File: src/rtl/param_register_file.sv
// DATA_W x DEPTH register file with two read ports and one write port, an optional
// hardwired-zero entry 0, write-to-read bypass, 0/1-cycle read latency and a clear sweep.
module param_register_file #(
    parameter int DATA_W       = 32,
    parameter int DEPTH        = 32,
    parameter int ADDR_W       = 5,
    parameter int ZERO_REG0    = 1,
    parameter int BYPASS       = 1,
    parameter int READ_LATENCY = 0
) (
    input  logic              clk,
    input  logic              rst,
    input  logic              clear_req,
    output logic              busy,
    input  logic              regwrite,
    input  logic [ADDR_W-1:0] write_reg,
    input  logic [DATA_W-1:0] write_data,
    input  logic [ADDR_W-1:0] read_reg_1,
    input  logic [ADDR_W-1:0] read_reg_2,
    output logic [DATA_W-1:0] read_data_1,
    output logic [DATA_W-1:0] read_data_2
);

    typedef enum logic {
        CLEAR,
        IDLE
    } state_t;

    localparam logic [ADDR_W:0]   DEPTH_X  = (ADDR_W + 1)'(DEPTH);
    localparam logic [ADDR_W-1:0] LAST_PTR = ADDR_W'(DEPTH - 1);

    state_t            state;
    logic [ADDR_W-1:0] ptr;
    logic              busy_r;
    logic              wr_ok;
    logic [DATA_W-1:0] rv_1;
    logic [DATA_W-1:0] rv_2;
    logic [DATA_W-1:0] mem [DEPTH];

    // An address names a real, writable/readable entry (not past the end, not the zero entry).
    function automatic logic addr_ok(input logic [ADDR_W-1:0] a);
        return ({1'b0, a} < DEPTH_X) && !((ZERO_REG0 != 0) && (a == '0));
    endfunction

    function automatic logic [DATA_W-1:0] read_rule(
        input logic [ADDR_W-1:0] a,
        input logic [DATA_W-1:0] stored,
        input logic              blocked,
        input logic              fwd_en,
        input logic [ADDR_W-1:0] fwd_addr,
        input logic [DATA_W-1:0] fwd_data
    );
        if (blocked || !addr_ok(a)) begin
            return '0;
        end
        if ((BYPASS != 0) && fwd_en && (fwd_addr == a)) begin
            return fwd_data;
        end
        return stored;
    endfunction

    assign busy  = busy_r;
    assign wr_ok = !busy_r && regwrite && addr_ok(write_reg);

    // Sweep control: reset or a clear request restarts the pointer at entry 0.
    always_ff @(posedge clk or posedge rst) begin
        if (rst) begin
            state  <= CLEAR;
            ptr    <= '0;
            busy_r <= 1'b1;
        end else begin
            case (state)
                CLEAR: begin
                    if (ptr == LAST_PTR) begin
                        state  <= IDLE;
                        busy_r <= 1'b0;
                        ptr    <= '0;
                    end else begin
                        ptr <= ptr + ADDR_W'(1);
                    end
                end
                IDLE: begin
                    if (clear_req) begin
                        state  <= CLEAR;
                        busy_r <= 1'b1;
                        ptr    <= '0;
                    end
                end
                default: begin
                    state  <= CLEAR;
                    busy_r <= 1'b1;
                    ptr    <= '0;
                end
            endcase
        end
    end

    // Storage has no reset; the sweep is what zeroes it.
    always_ff @(posedge clk) begin
        if (state == CLEAR) begin
            mem[ptr] <= '0;
        end else if (wr_ok) begin
            mem[write_reg] <= write_data;
        end
    end

    // Stage p0: read value selection.
    always_comb begin
        rv_1 = read_rule(read_reg_1, mem[read_reg_1], busy_r, wr_ok, write_reg, write_data);
        rv_2 = read_rule(read_reg_2, mem[read_reg_2], busy_r, wr_ok, write_reg, write_data);
    end

    generate
        if (READ_LATENCY == 0) begin : g_comb_read
            assign read_data_1 = rv_1;
            assign read_data_2 = rv_2;
        end else begin : g_reg_read
            logic [DATA_W-1:0] rd_1_p1;
            logic [DATA_W-1:0] rd_2_p1;

            // Stage p1: registered read data.
            always_ff @(posedge clk or posedge rst) begin
                if (rst) begin
                    rd_1_p1 <= '0;
                    rd_2_p1 <= '0;
                end else begin
                    rd_1_p1 <= rv_1;
                    rd_2_p1 <= rv_2;
                end
            end

            assign read_data_1 = rd_1_p1;
            assign read_data_2 = rd_2_p1;
        end
    endgenerate

endmodule

File: config.mk
export PLATFORM = ihp-sg13g2
export DESIGN_NAME = param_register_file
export DESIGN_NICKNAME = d
export VERILOG_FILES = /design/src/rtl/param_register_file.sv
export SDC_FILE = /design/constraint.sdc
export NUM_CORES = 1
export LEC_CHECK = 0
export BUFFER_PORTS_ARGS = -buffer_cell sg13g2_buf_2
export CELL_PAD_IN_SITES_DETAIL_PLACEMENT = 0
export CELL_PAD_IN_SITES_GLOBAL_PLACEMENT = 2
export CORE_ASPECT_RATIO = 1.4
export CORE_MARGIN = 20
export CORE_UTILIZATION = 45
export CTS_CLUSTER_DIAMETER = 100
export DETAILED_ROUTE_END_ITERATION = 10
export GPL_TIMING_DRIVEN = 0
export PLACE_DENSITY_LB_ADDON = 0.12
export SLEW_MARGIN = 20
export SYNTH_ARGS = -nofsm -noshare
export SYNTH_HDL_FRONTEND = slang
export SYNTH_SLANG_ARGS = --single-unit
export TNS_END_PERCENT = 5
File: constraint.sdc
create_clock -name clk -period 2.8 [get_ports clk]
set_input_delay 0.42 -clock clk [delete_from_list [all_inputs] [get_ports clk]]
set_output_delay 0.42 -clock clk [all_outputs]
set_load 0.03 [all_outputs]
## Yosys cells after proc, flatten, opt, wreduce, memory -nomap -nowiden

Memories as Yosys holds them, arrays and structs flattened.
Index checks and enable logic that the tools add are counted.

- RAM bits: 1024
- Register bits: 7
- Memories kept: 1
- Bits of input ports: 51

Memories:

| memory | words | bits a word | read ports | clocked after Yosys merged registers in | write ports | RTL line | text |
|---|---|---|---|---|---|---|---|
| mem | 32 | 32 | 2 | 0 | 1 | 38 | `logic [DATA_W-1:0] mem [DEPTH];` |

- Equal/unequal tests: 5
- Add/subtract/negate cells: 1
- Bitwise gates (word level): 1
- Multiplexer cells: 30
- Reduce and logical (&&, ||, !) cells: 13

Operators with widths:

| kind | number |
|---|---|
| $mux W32 | 9 |
| $reduce_or A32 Y1 | 1 |
| $logic_not A5 Y1 | 3 |
| $mux W1 | 15 |
| $mux W5 | 3 |
| $eq A5 B5 Y1 | 2 |
| $pmux W5 S2 | 1 |
| $add A5 B1 Y5 const B | 1 |
| $eq A5 B5 Y1 const B | 1 |
| $logic_and A1 B1 Y1 | 4 |
| $ne A2 B2 Y1 const B | 2 |
| $pmux W1 S2 | 2 |
| $logic_not A1 Y1 | 2 |
| $logic_or A1 B1 Y1 | 2 |
| $reduce_and A2 Y1 | 1 |
| $not A1 Y1 | 1 |

## Depth between registers and ports, before layout

Gate-level depths: netlist of run 1.

- Depth after elaboration: 8
- Gate-level depth with buffers: 12

## Least setup slack after synthesis of run 1

OpenSTA, ideal clock, no wires.

- Path kind: input port to output port
- Start point: input read_reg_1[2]
- End point: output read_data_1[18]
- Arrival: 1.624 ns
- Required time: 2.380 ns
- Path slack: 0.756 ns
- Path buffers: 4
- Stages: 8
- Cells stage by stage: buf_2 buf_4 buf_4 buf_4 mux4_1 mux2_1 a221oi_1 o21ai_1

- Longest elaborated chain between the ends: 6
- Elaborated cells on any way between the ends: 11

RTL lines:

| element | RTL line | text |
|---|---|---|
| start: declaration | 18 | `input logic [ADDR_W-1:0] read_reg_1,` |
| branches (longest 5 deep; another with $mem_v2 Z32 W32) | - |  |
| $mux W32 * | 56 | `if ((BYPASS != 0) && fwd_en && (fwd_addr == a)) begin` |
| end: declaration | 20 | `output logic [DATA_W-1:0] read_data_1,` |

Every way passes the cells marked *. The select of a mux whose other input is x is not followed.

## Worst setup path after layout of run 1

- Start point: input read_reg_1[0]
- End point: output read_data_1[16]

The elaborated chain is that of the path after synthesis.

==> flow_summary.ini, run 1 <==
[run_status]
status = finished, violations left
violations = fanout limit, setup timing

[placed_design]
gp_congestion = 0.5589
place_ws_ns = -2.340
port_buffers = 98
place_area_um2 = 118300
dpl.hpwl_mm = 355.3

[hold_path]
min_path_type = reg2reg

[cells_and_area]
nNetsFinal = 6930
final_area_um2 = 129600
area_delta_synth_final_pct = 21.86
final_util = 0.5531
mostFrequentLayoutCells = dfrbpq_1, tiehi, nand2_1
layout_commonest_cell = dfrbpq_1
drive_above_1_share = 0.1502

[timing]
max_slew_margin = 0.7133
post-route-period-util = 1.048
hold_ws_ns = 0.2835
drv_fanout = 1
max_slew.worst_pin.slew_ns = 0.7188
min_period_ns = 2.933
finalSetupViolCount = 38
finalWorstSetupSlack_ns = -0.1330
fmax_ghz = 0.3409
rsz0062_at_grt = true
final-hold-violation-count = 0
drv_slew = 0
fin_skew_ns = 0.01106

[floorplanning]
tap_cells = 0
die_y_um = 615.1
die-width_um = 450.8
initial_core_util = 0.4539
rows = 151
die_area_um2 = 277300
core_um2 = 234200
pin_count = 116

[global_routing]
grt_pass1_vias = 47320
grt_overflow = 0
grt_max_degree = 17
antenna_found_initial = 6
grt_use_total = 0.1948
grt_pass1_wl_mm = 542.3

[synth]
synth_cells = 5067
synth.distinct_cells = 37
ys_ff_latch = 1031
netlist_area_um2 = 106300
yosysWarnings = 1
avgSynthCellArea_um2 = 20.98
ys_seq_area_frac = 0.4751

[clock_network]
clkSinkCount = 1031
h-tree-depth = 5
clk_latency_ns = 0.43
path_clk_slew_ns = 0.03
cts_buffers = 178
root_buffer = buf_16
clk_path_buf_depth = 4
cts_tree = built

[route]
firstDrtPassIters = 5
vias_per_cell = 7.445
wl_mm = 429.2
vias = 51224
drt-metal2-wl_mm = 192.0
wl_metal4_mm = 58.07
antenna_left = 0
metal3_length_mm = 175.7
drcViolationCount = 0
first_iter_violations = 5880
wl_per_cell_um = 62.38

[setup_path]
endpoint_kind = output pin
crit_type = in2out
arrival_ns = 2.51
crit_slowest_cell = a221oi_1
crit_fanout = 8
critPathMostFrequentCell = buf_8
worst-r2r-setup-slack_ns = -0.09
crit_required_ns = 2.38
max_stage_delay_ns = 0.55
critical_path.cell_chain = buf_8 -> buf_16 -> buf_8 -> buf_8 -> buf_4 -> buf_8 -> mux4_1 -> mux2_1 -> a221oi_1 -> o21ai_1 -> buf_2
start_kind = input pin

[power]
peakVddDrop_mv = 15.49
leakage_nw = 7432
power_density_nw_per_um2 = 336.4

[run]
max-cap-violations = 0
per-stage QoR:
step                cells  power, mW  TNS (ns)
floorplan            6090      25.72         0
global placement     6188      28.08    -21.19
detailed placement   6687      28.92   -115.84
CTS                  6875      43.15   -0.1681
global route         6880      44.18    -3.158
finish               6880      43.58    -1.636
where the power goes:
group | switching (mW) | internal, mW
registers | 0.327 | 20.9
logic | 4.67 | 3.33
clock network | 5.05 | 9.32
total | 10.0 | 33.5
registers in the layout (all words and copies together) (netlist names):
register / cells
state: 1
mem: 1024
busy: 1
ptr: 5
layer usage:
metal,GRT usage,part of all wire,vias up
Metal1,-,-,22168
Metal2,0.4509,0.45,25403
Metal3,0.2889,0.41,3439
Metal4,0.05659,0.14,214
Metal5,0.003199,0.0080,-
logic make-up (layout without fill, tap and decap cells):
| family | Yosys count | count (layout) | synth area share |
|---|---|---|---|
| XOR/XNOR | 14 | 14 | 0.001911 |
| AO/OA/AOI/OAI | 1072 | 1072 | 0.09787 |
| buffers and inverters | 612 | 1401 | 0.08502 |
| flip-flops | 1031 | 1031 | 0.4751 |
| other | 1 | 1025 | 0.00006826 |
| multiplexers | 989 | 989 | 0.2360 |
| AND/OR/NAND/NOR | 1348 | 1348 | 0.1041 |
layout make-up:
cell class	instances	area (um2)
Sequential cell	1031	50510
Multi-Input combinational cell	3423	46830
Clock buffer	179	8119
Fill cell	12438	104700
Tie cell	1024	7432
Clock inverter	1	5.443
Inverter	8	45.36
Timing Repair Buffer	610	6519
Antenna cell	1	5.443
Buffer	603	10100
what timing repair did:
| item | 4_1_cts | 5_1_grt |
|---|---|---|
| hold buffers | 0 | 0 |
| setup buffers | 9 | 4 |
| setup endpoints to repair | 64 | 109 |
| pin swaps | 54 | 12 |
| gates resized for setup | 531 | 31 |
synthesized netlist by cell type, drive strengths merged:
library cell,count,share of area
a21oi,70,0.0060
a221oi,90,0.012
a22oi,104,0.011
and2,74,0.0063
and3,4,0.00048
and4,1,0.00014
buf,602,0.084
dfrbpq,1031,0.48
dlygate4sd1,2,0.00027
inv,8,0.00041
mux2,631,0.11
mux4,358,0.13
nand2,942,0.068
nand2b,62,0.0053
nand3,115,0.0098
nand3b,9,0.0011
nand4,45,0.0046
nor2,19,0.0013
nor2b,48,0.0041
nor3,20,0.0018
nor4,3,0.00031
o21ai,808,0.069
or2,5,0.00043
or4,1,0.00014
tiehi,1,0.000068
xnor2,9,0.0012
xor2,5,0.00068
path summary, 6_finish.rpt:
| path | start | endpoint | depth (start not counted) |
|---|---|---|---|
| worst max-delay path | read_reg_1[0] | read_data_1[16] | 11 |
| worst min-delay path | mem[0][24] | mem[0][24] | 1 |
| worst max register to register | state | mem[20][0] | 14 |
| min in group asynchronous | rst | busy | 2 |
| max in group asynchronous | rst | ptr[3] | 2 |
| worst min register to register | mem[0][24] | mem[0][24] | 1 |
critical path: cells and delay by family:
family / cells / cell delay, ns
buffers and inverters: 7 / 0.92
AOI/OAI and AO/OA: 2 / 0.85
muxes: 2 / 0.31
No activity file was read; power rests on OpenSTA's default activity.
==> inputs of run 2 (changes only) <==
--- a/config.mk
+++ b/config.mk
@@ -6,13 +6,14 @@
 export NUM_CORES = 1
 export LEC_CHECK = 0
 export BUFFER_PORTS_ARGS = -buffer_cell sg13g2_buf_2
-export CELL_PAD_IN_SITES_DETAIL_PLACEMENT = 0
-export CELL_PAD_IN_SITES_GLOBAL_PLACEMENT = 2
+export CELL_PAD_IN_SITES_DETAIL_PLACEMENT = 1
+export CELL_PAD_IN_SITES_GLOBAL_PLACEMENT = 1
 export CORE_ASPECT_RATIO = 1.4
-export CORE_MARGIN = 20
+export CORE_MARGIN = 25
 export CORE_UTILIZATION = 45
 export CTS_CLUSTER_DIAMETER = 100
 export DETAILED_ROUTE_END_ITERATION = 10
+export GPL_ROUTABILITY_DRIVEN = 0
 export GPL_TIMING_DRIVEN = 0
 export PLACE_DENSITY_LB_ADDON = 0.12
 export SLEW_MARGIN = 20
==> run 2 against run 1 <==
The flow still finishes with violations (fanout limit, setup timing). Largest power group unchanged. Critical path depth did not move. Register-to-register slack improved by 0.16 ns. Global-route usage fell by 0.73 points.
==> flow_summary.ini, run 2 (synthesized netlist as in run 1, its figures left out) <==
[global_routing]
antenna_found_initial = 7
grt_use_total = 0.1876
grt_pass1_wl_mm = 550.2
grt_pass1_vias = 48553
grt_max_degree = 17
grt_overflow = 0

[cells_and_area]
reg_top3 = mem (1024), ptr (5)
nNetsFinal = 6929
layout_commonest_cell = dfrbpq_1
regMostFlops = mem
area_delta_synth_final_pct = 22.29
mostFrequentLayoutCells = dfrbpq_1, tiehi, nand2_1
fill_cells = 14113
final_cells = 6879
largest_register_ff_count = 1024
drive_above_1_share = 0.1519

[setup_path]
start_kind = input pin
crit_type = in2out
endpoint_kind = output pin
r2r_cells = 15
arrival_ns = 2.49
crit_required_ns = 2.38
crit_fanout = 8
worst-r2r-setup-slack_ns = 0.07

[placed_design]
dp.cells = 6687
place_ws_ns = -2.521
port_buffers = 98
dpl.hpwl_mm = 357.6

[timing]
hold_ws_ns = 0.2635
final-hold-violation-count = 0
finalWorstSetupSlack_ns = -0.1099
max_slew_margin = 0.7205
fin_skew_ns = 0.01017
finalSetupViolCount = 13
min_period_ns = 2.910
fmax_ghz = 0.3437
post-route-period-util = 1.039
drv_fanout = 1
drv_slew = 0
rsz0062_at_grt = true
max_slew.worst_pin.slew_ns = 0.7007

[clock_network]
path_clk_slew_ns = 0.02
cts_buffers = 178
clk_path_buf_depth = 4
cts_tree = built
h-tree-depth = 5
clkSinkCount = 1031
hold_buffers = 0
clk_latency_ns = 0.43
root_buffer = buf_16

[route]
vias = 51997
vias_per_cell = 7.559
antenna_left = 0
first_iter_violations = 6333
wl_per_cell_um = 62.74
drcViolationCount = 0
wl_mm = 431.6
firstDrtPassIters = 7

[power]
power.total_mw = 43.54
leakage_nw = 6866
peakVddDrop_mv = 8.512
power_density_nw_per_um2 = 334.9

[run]
max-cap-violations = 0

[run_status]
status = finished, violations left
violations = fanout limit, setup timing

[floorplanning]
pin_count = 116
core_um2 = 234000
tap_cells = 0
die_y_um = 625.1
initial_core_util = 0.4544
die-width_um = 460.8
die_area_um2 = 288100
rows = 151

[hold_path]
min_path_cells = 2
min_path_type = in2reg
## run 2: cell types whose count changed in the layout (fill, tap and decap cells not counted), sizes merged
| cell | previous run | this run |
|---|---|---|
| buf | 1390 | 1389 |
## run 2: layout make-up
class,count,area [um2],area share
plain buffers,603,10240,0.07871
clock inverters,1,5.443,0.00004186
diodes,1,5.443,0.00004186
multi-input cells,3423,46820,0.3601
clock buffers,179,8119,0.06244
inverters,8,45.36,0.0003489
flip-flops and latches,1031,50510,0.3884
repair buffers,609,6857,0.05273
tie cells,1024,7432,0.05716
## run 2: stage by stage
step                      TNS, ns    util  cell area, um2
after floorplan                 0       -          113700
after global placement     -20.93  0.4900          114600
after detailed placement  -119.32  0.5054          118300
after CTS                 -0.2214  0.5525          129300
after global routing      -0.8440  0.5557          130000
final                     -0.4721  0.5557          130000
## run 2: repair_timing
item | 4_1_cts | 5_1_grt
pin swaps | 42 | 29
setup buffers | 8 | 4
endpoints found under the setup margin | 64 | 149
gates cloned | 0 | 0
resized for setup | 520 | 101
## run 2: power by group
part	total, mW	internal, mW	switching (mW)
Clock	14.4	9.31	5.04
Sequential	21.2	20.9	0.340
Combinational	7.96	3.35	4.61
## run 2: metal layers
| metal | track usage | routed length, um |
|---|---|---|
| Metal2 | 0.4428 | 196500 |
| Metal3 | 0.2660 | 170500 |
| Metal4 | 0.06267 | 61310 |
| Metal5 | 0.002734 | 3219 |
## run 2: critical path, cell delays in order
cell     delay (ns)
buf_16         0.06
nor2b_2        0.22
nor2b_1        0.15
buf_2          0.15
buf_2          0.22
buf_4          0.24
a22oi_1        0.20
nand4_1        0.14
nand2_1        0.07
o21ai_1        0.36
buf_2          0.23
## run 2: path summary, 6_finish.rpt
check | start | to
max in group asynchronous | rst | busy
worst min-delay path | clear_req | busy
min in group asynchronous | rst | ptr[3]
worst max-delay path | read_reg_1[1] | read_data_1[14]
worst max register to register | state | mem[18][15]
worst min register to register | mem[0][6] | mem[0][6]
==> inputs of run 3 (changes only) <==
--- a/config.mk
+++ b/config.mk
@@ -11,6 +11,7 @@
 export CORE_ASPECT_RATIO = 1.4
 export CORE_MARGIN = 25
 export CORE_UTILIZATION = 45
+export CTS_BUF_LIST = sg13g2_buf_2 sg13g2_buf_4 sg13g2_buf_8
 export CTS_CLUSTER_DIAMETER = 100
 export DETAILED_ROUTE_END_ITERATION = 10
 export GPL_ROUTABILITY_DRIVEN = 0
==> run 3 against run 2 <==
The run still ends with fanout limit, setup timing unresolved. Clock power decreased by 38%. Sequential cell count unchanged. Global-route usage down 0.071 points. Non-clock buffer count shrank 1. Largest cell class unchanged. Highest routed layer unchanged.
==> flow_summary.ini, run 3 (synthesized netlist as in run 1, its figures left out) <==
[timing]
finalSetupViolCount = 13
hold_ws_ns = 0.1896
post-route-period-util = 1.040
max_slew_margin = 0.7074
rsz0062_at_grt = true
drv_slew = 0
min_period_ns = 2.913
max_slew.worst_pin.slew_ns = 0.7336
fin_tns_setup_ns = -0.5045
drv_fanout = 1
fin_skew_ns = 0.02866
finalWorstSetupSlack_ns = -0.1126
fmax_ghz = 0.3433
final-hold-violation-count = 0

[floorplanning]
die_area_um2 = 288100
die_y_um = 625.1
initial_core_util = 0.4544
pin_count = 116
rows = 151
tap_cells = 0
die-width_um = 460.8
core_um2 = 234000

[cells_and_area]
regMostFlops = mem
drive_above_1_share = 0.1524
mostFrequentLayoutCells = dfrbpq_1, tiehi, nand2_1
largest_register_ff_count = 1024
area_delta_synth_final_pct = 18.55
final_cells = 6878
register_area_um2 = 50510
fill_cells = 14409
reg_top3 = mem (1024), ptr (5)
layout_commonest_cell = dfrbpq_1
nNetsFinal = 6928
multi_input_area_um2 = 46830

[route]
drcViolationCount = 0
firstDrtPassIters = 5
wl_per_cell_um = 62.56
antenna_left = 0
wl_mm = 430.3
first_iter_violations = 6118
vias_per_cell = 7.518
vias = 51707

[placed_design]
dp.cells = 6687
place_ws_ns = -2.521
dpl.hpwl_mm = 357.6
port_buffers = 98

[run]
max-cap-violations = 0

[setup_path]
r2r_start = state
crit_required_ns = 2.38
crit_type = in2out
endpoint = read_data_2[13]
crit_fanout = 8
start_kind = input pin
endpoint_kind = output pin
reg2reg_to = mem[18][15]
worst-r2r-setup-slack_ns = 0.11
arrival_ns = 2.49
r2r_cells = 14
crit_start = read_reg_2[1]

[global_routing]
grt_overflow = 0
grt_max_degree = 17
antenna_found_initial = 8
grt_pass1_wl_mm = 548.6
grt_use_total = 0.1869
grt_pass1_vias = 48476

[power]
peakVddDrop_mv = 8.918
power_density_nw_per_um2 = 302.5
leakage_nw = 7000

[clock_network]
clk_path_buf_depth = 4
clk_latency_ns = 0.51
hold_buffers = 0
root_buffer = buf_8
cts_buffers = 178
cts_tree = built
path_clk_slew_ns = 0.03
h-tree-depth = 5
clkSinkCount = 1031

[run_status]
violations = fanout limit, setup timing
status = finished, violations left

[hold_path]
min_path_type = in2reg
[run 3: changes by cell type in the layout (fill, tap and decap cells not counted)]
cell and change:
nand2_2 +2, nand2_1 -2, buf_1 -2, buf_2 +3, buf_16 -182, buf_4 -1
buf_8 +181
[run 3: timing repair]
| action | 4_1_cts | 5_1_grt |
|---|---|---|
| setup buffers | 7 | 4 |
| pin swaps | 41 | 35 |
| endpoints found under the setup margin | 65 | 129 |
| resized for setup | 522 | 96 |
[run 3: worst min-delay path by stage]
stage | cells after the start | endpoint | start | slack (ns)
final | 2 | busy | clear_req | 0.19
after global routing | 2 | busy | clear_req | 0.07
after CTS | 2 | busy | clear_req | 0.09
after detailed placement | 1 | mem[0][17] | mem[0][17] | 0.28
after global placement | 1 | mem[0][7] | mem[0][7] | 0.27
after floorplan | 1 | mem[0][0] | mem[0][0] | 0.26
[run 3: where the power goes]
part           switching [mW]  internal [mW]
clock network            4.26           4.73
registers               0.339           20.8
logic                    4.60           3.36
total                    9.20           28.9
[run 3: worst max-delay path, stage by stage]
cell      delay [ns]
buf_4           0.10
buf_8           0.10
buf_8           0.11
buf_2           0.19
buf_4           0.27
mux4_1          0.18
mux2_1          0.14
a221oi_1        0.47
o21ai_1         0.31
buf_2           0.18
[run 3: layout make-up]
| cell class | instances | share of cell area |
|---|---|---|
| Antenna cell | 1 | 0.00004318 |
| Clock inverter | 1 | 0.00004318 |
| Sequential cell | 1031 | 0.4007 |
| Buffer | 603 | 0.08103 |
| Multi-Input combinational cell | 3423 | 0.3715 |
| Tie cell | 1024 | 0.05896 |
| Timing Repair Buffer | 608 | 0.05385 |
| Clock buffer | 179 | 0.03350 |
| Inverter | 8 | 0.0003599 |
[run 3: routing by layer]
layer | track usage | wire length (um)
Metal3 | 0.2659 | 170400
Metal4 | 0.05997 | 60900
Metal5 | 0.002792 | 2637
Metal2 | 0.4424 | 196300
[run 3: stage by stage]
| stage | utilization | cell area (um2) | total power [mW] |
|---|---|---|---|
| floorplan | - | 113700 | 25.72 |
| global placement | 0.4900 | 114600 | 27.97 |
| detailed placement | 0.5054 | 118300 | 28.84 |
| CTS | 0.5359 | 125400 | 37.63 |
| global route | 0.5387 | 126000 | 38.73 |
| finish | 0.5387 | 126000 | 38.13 |
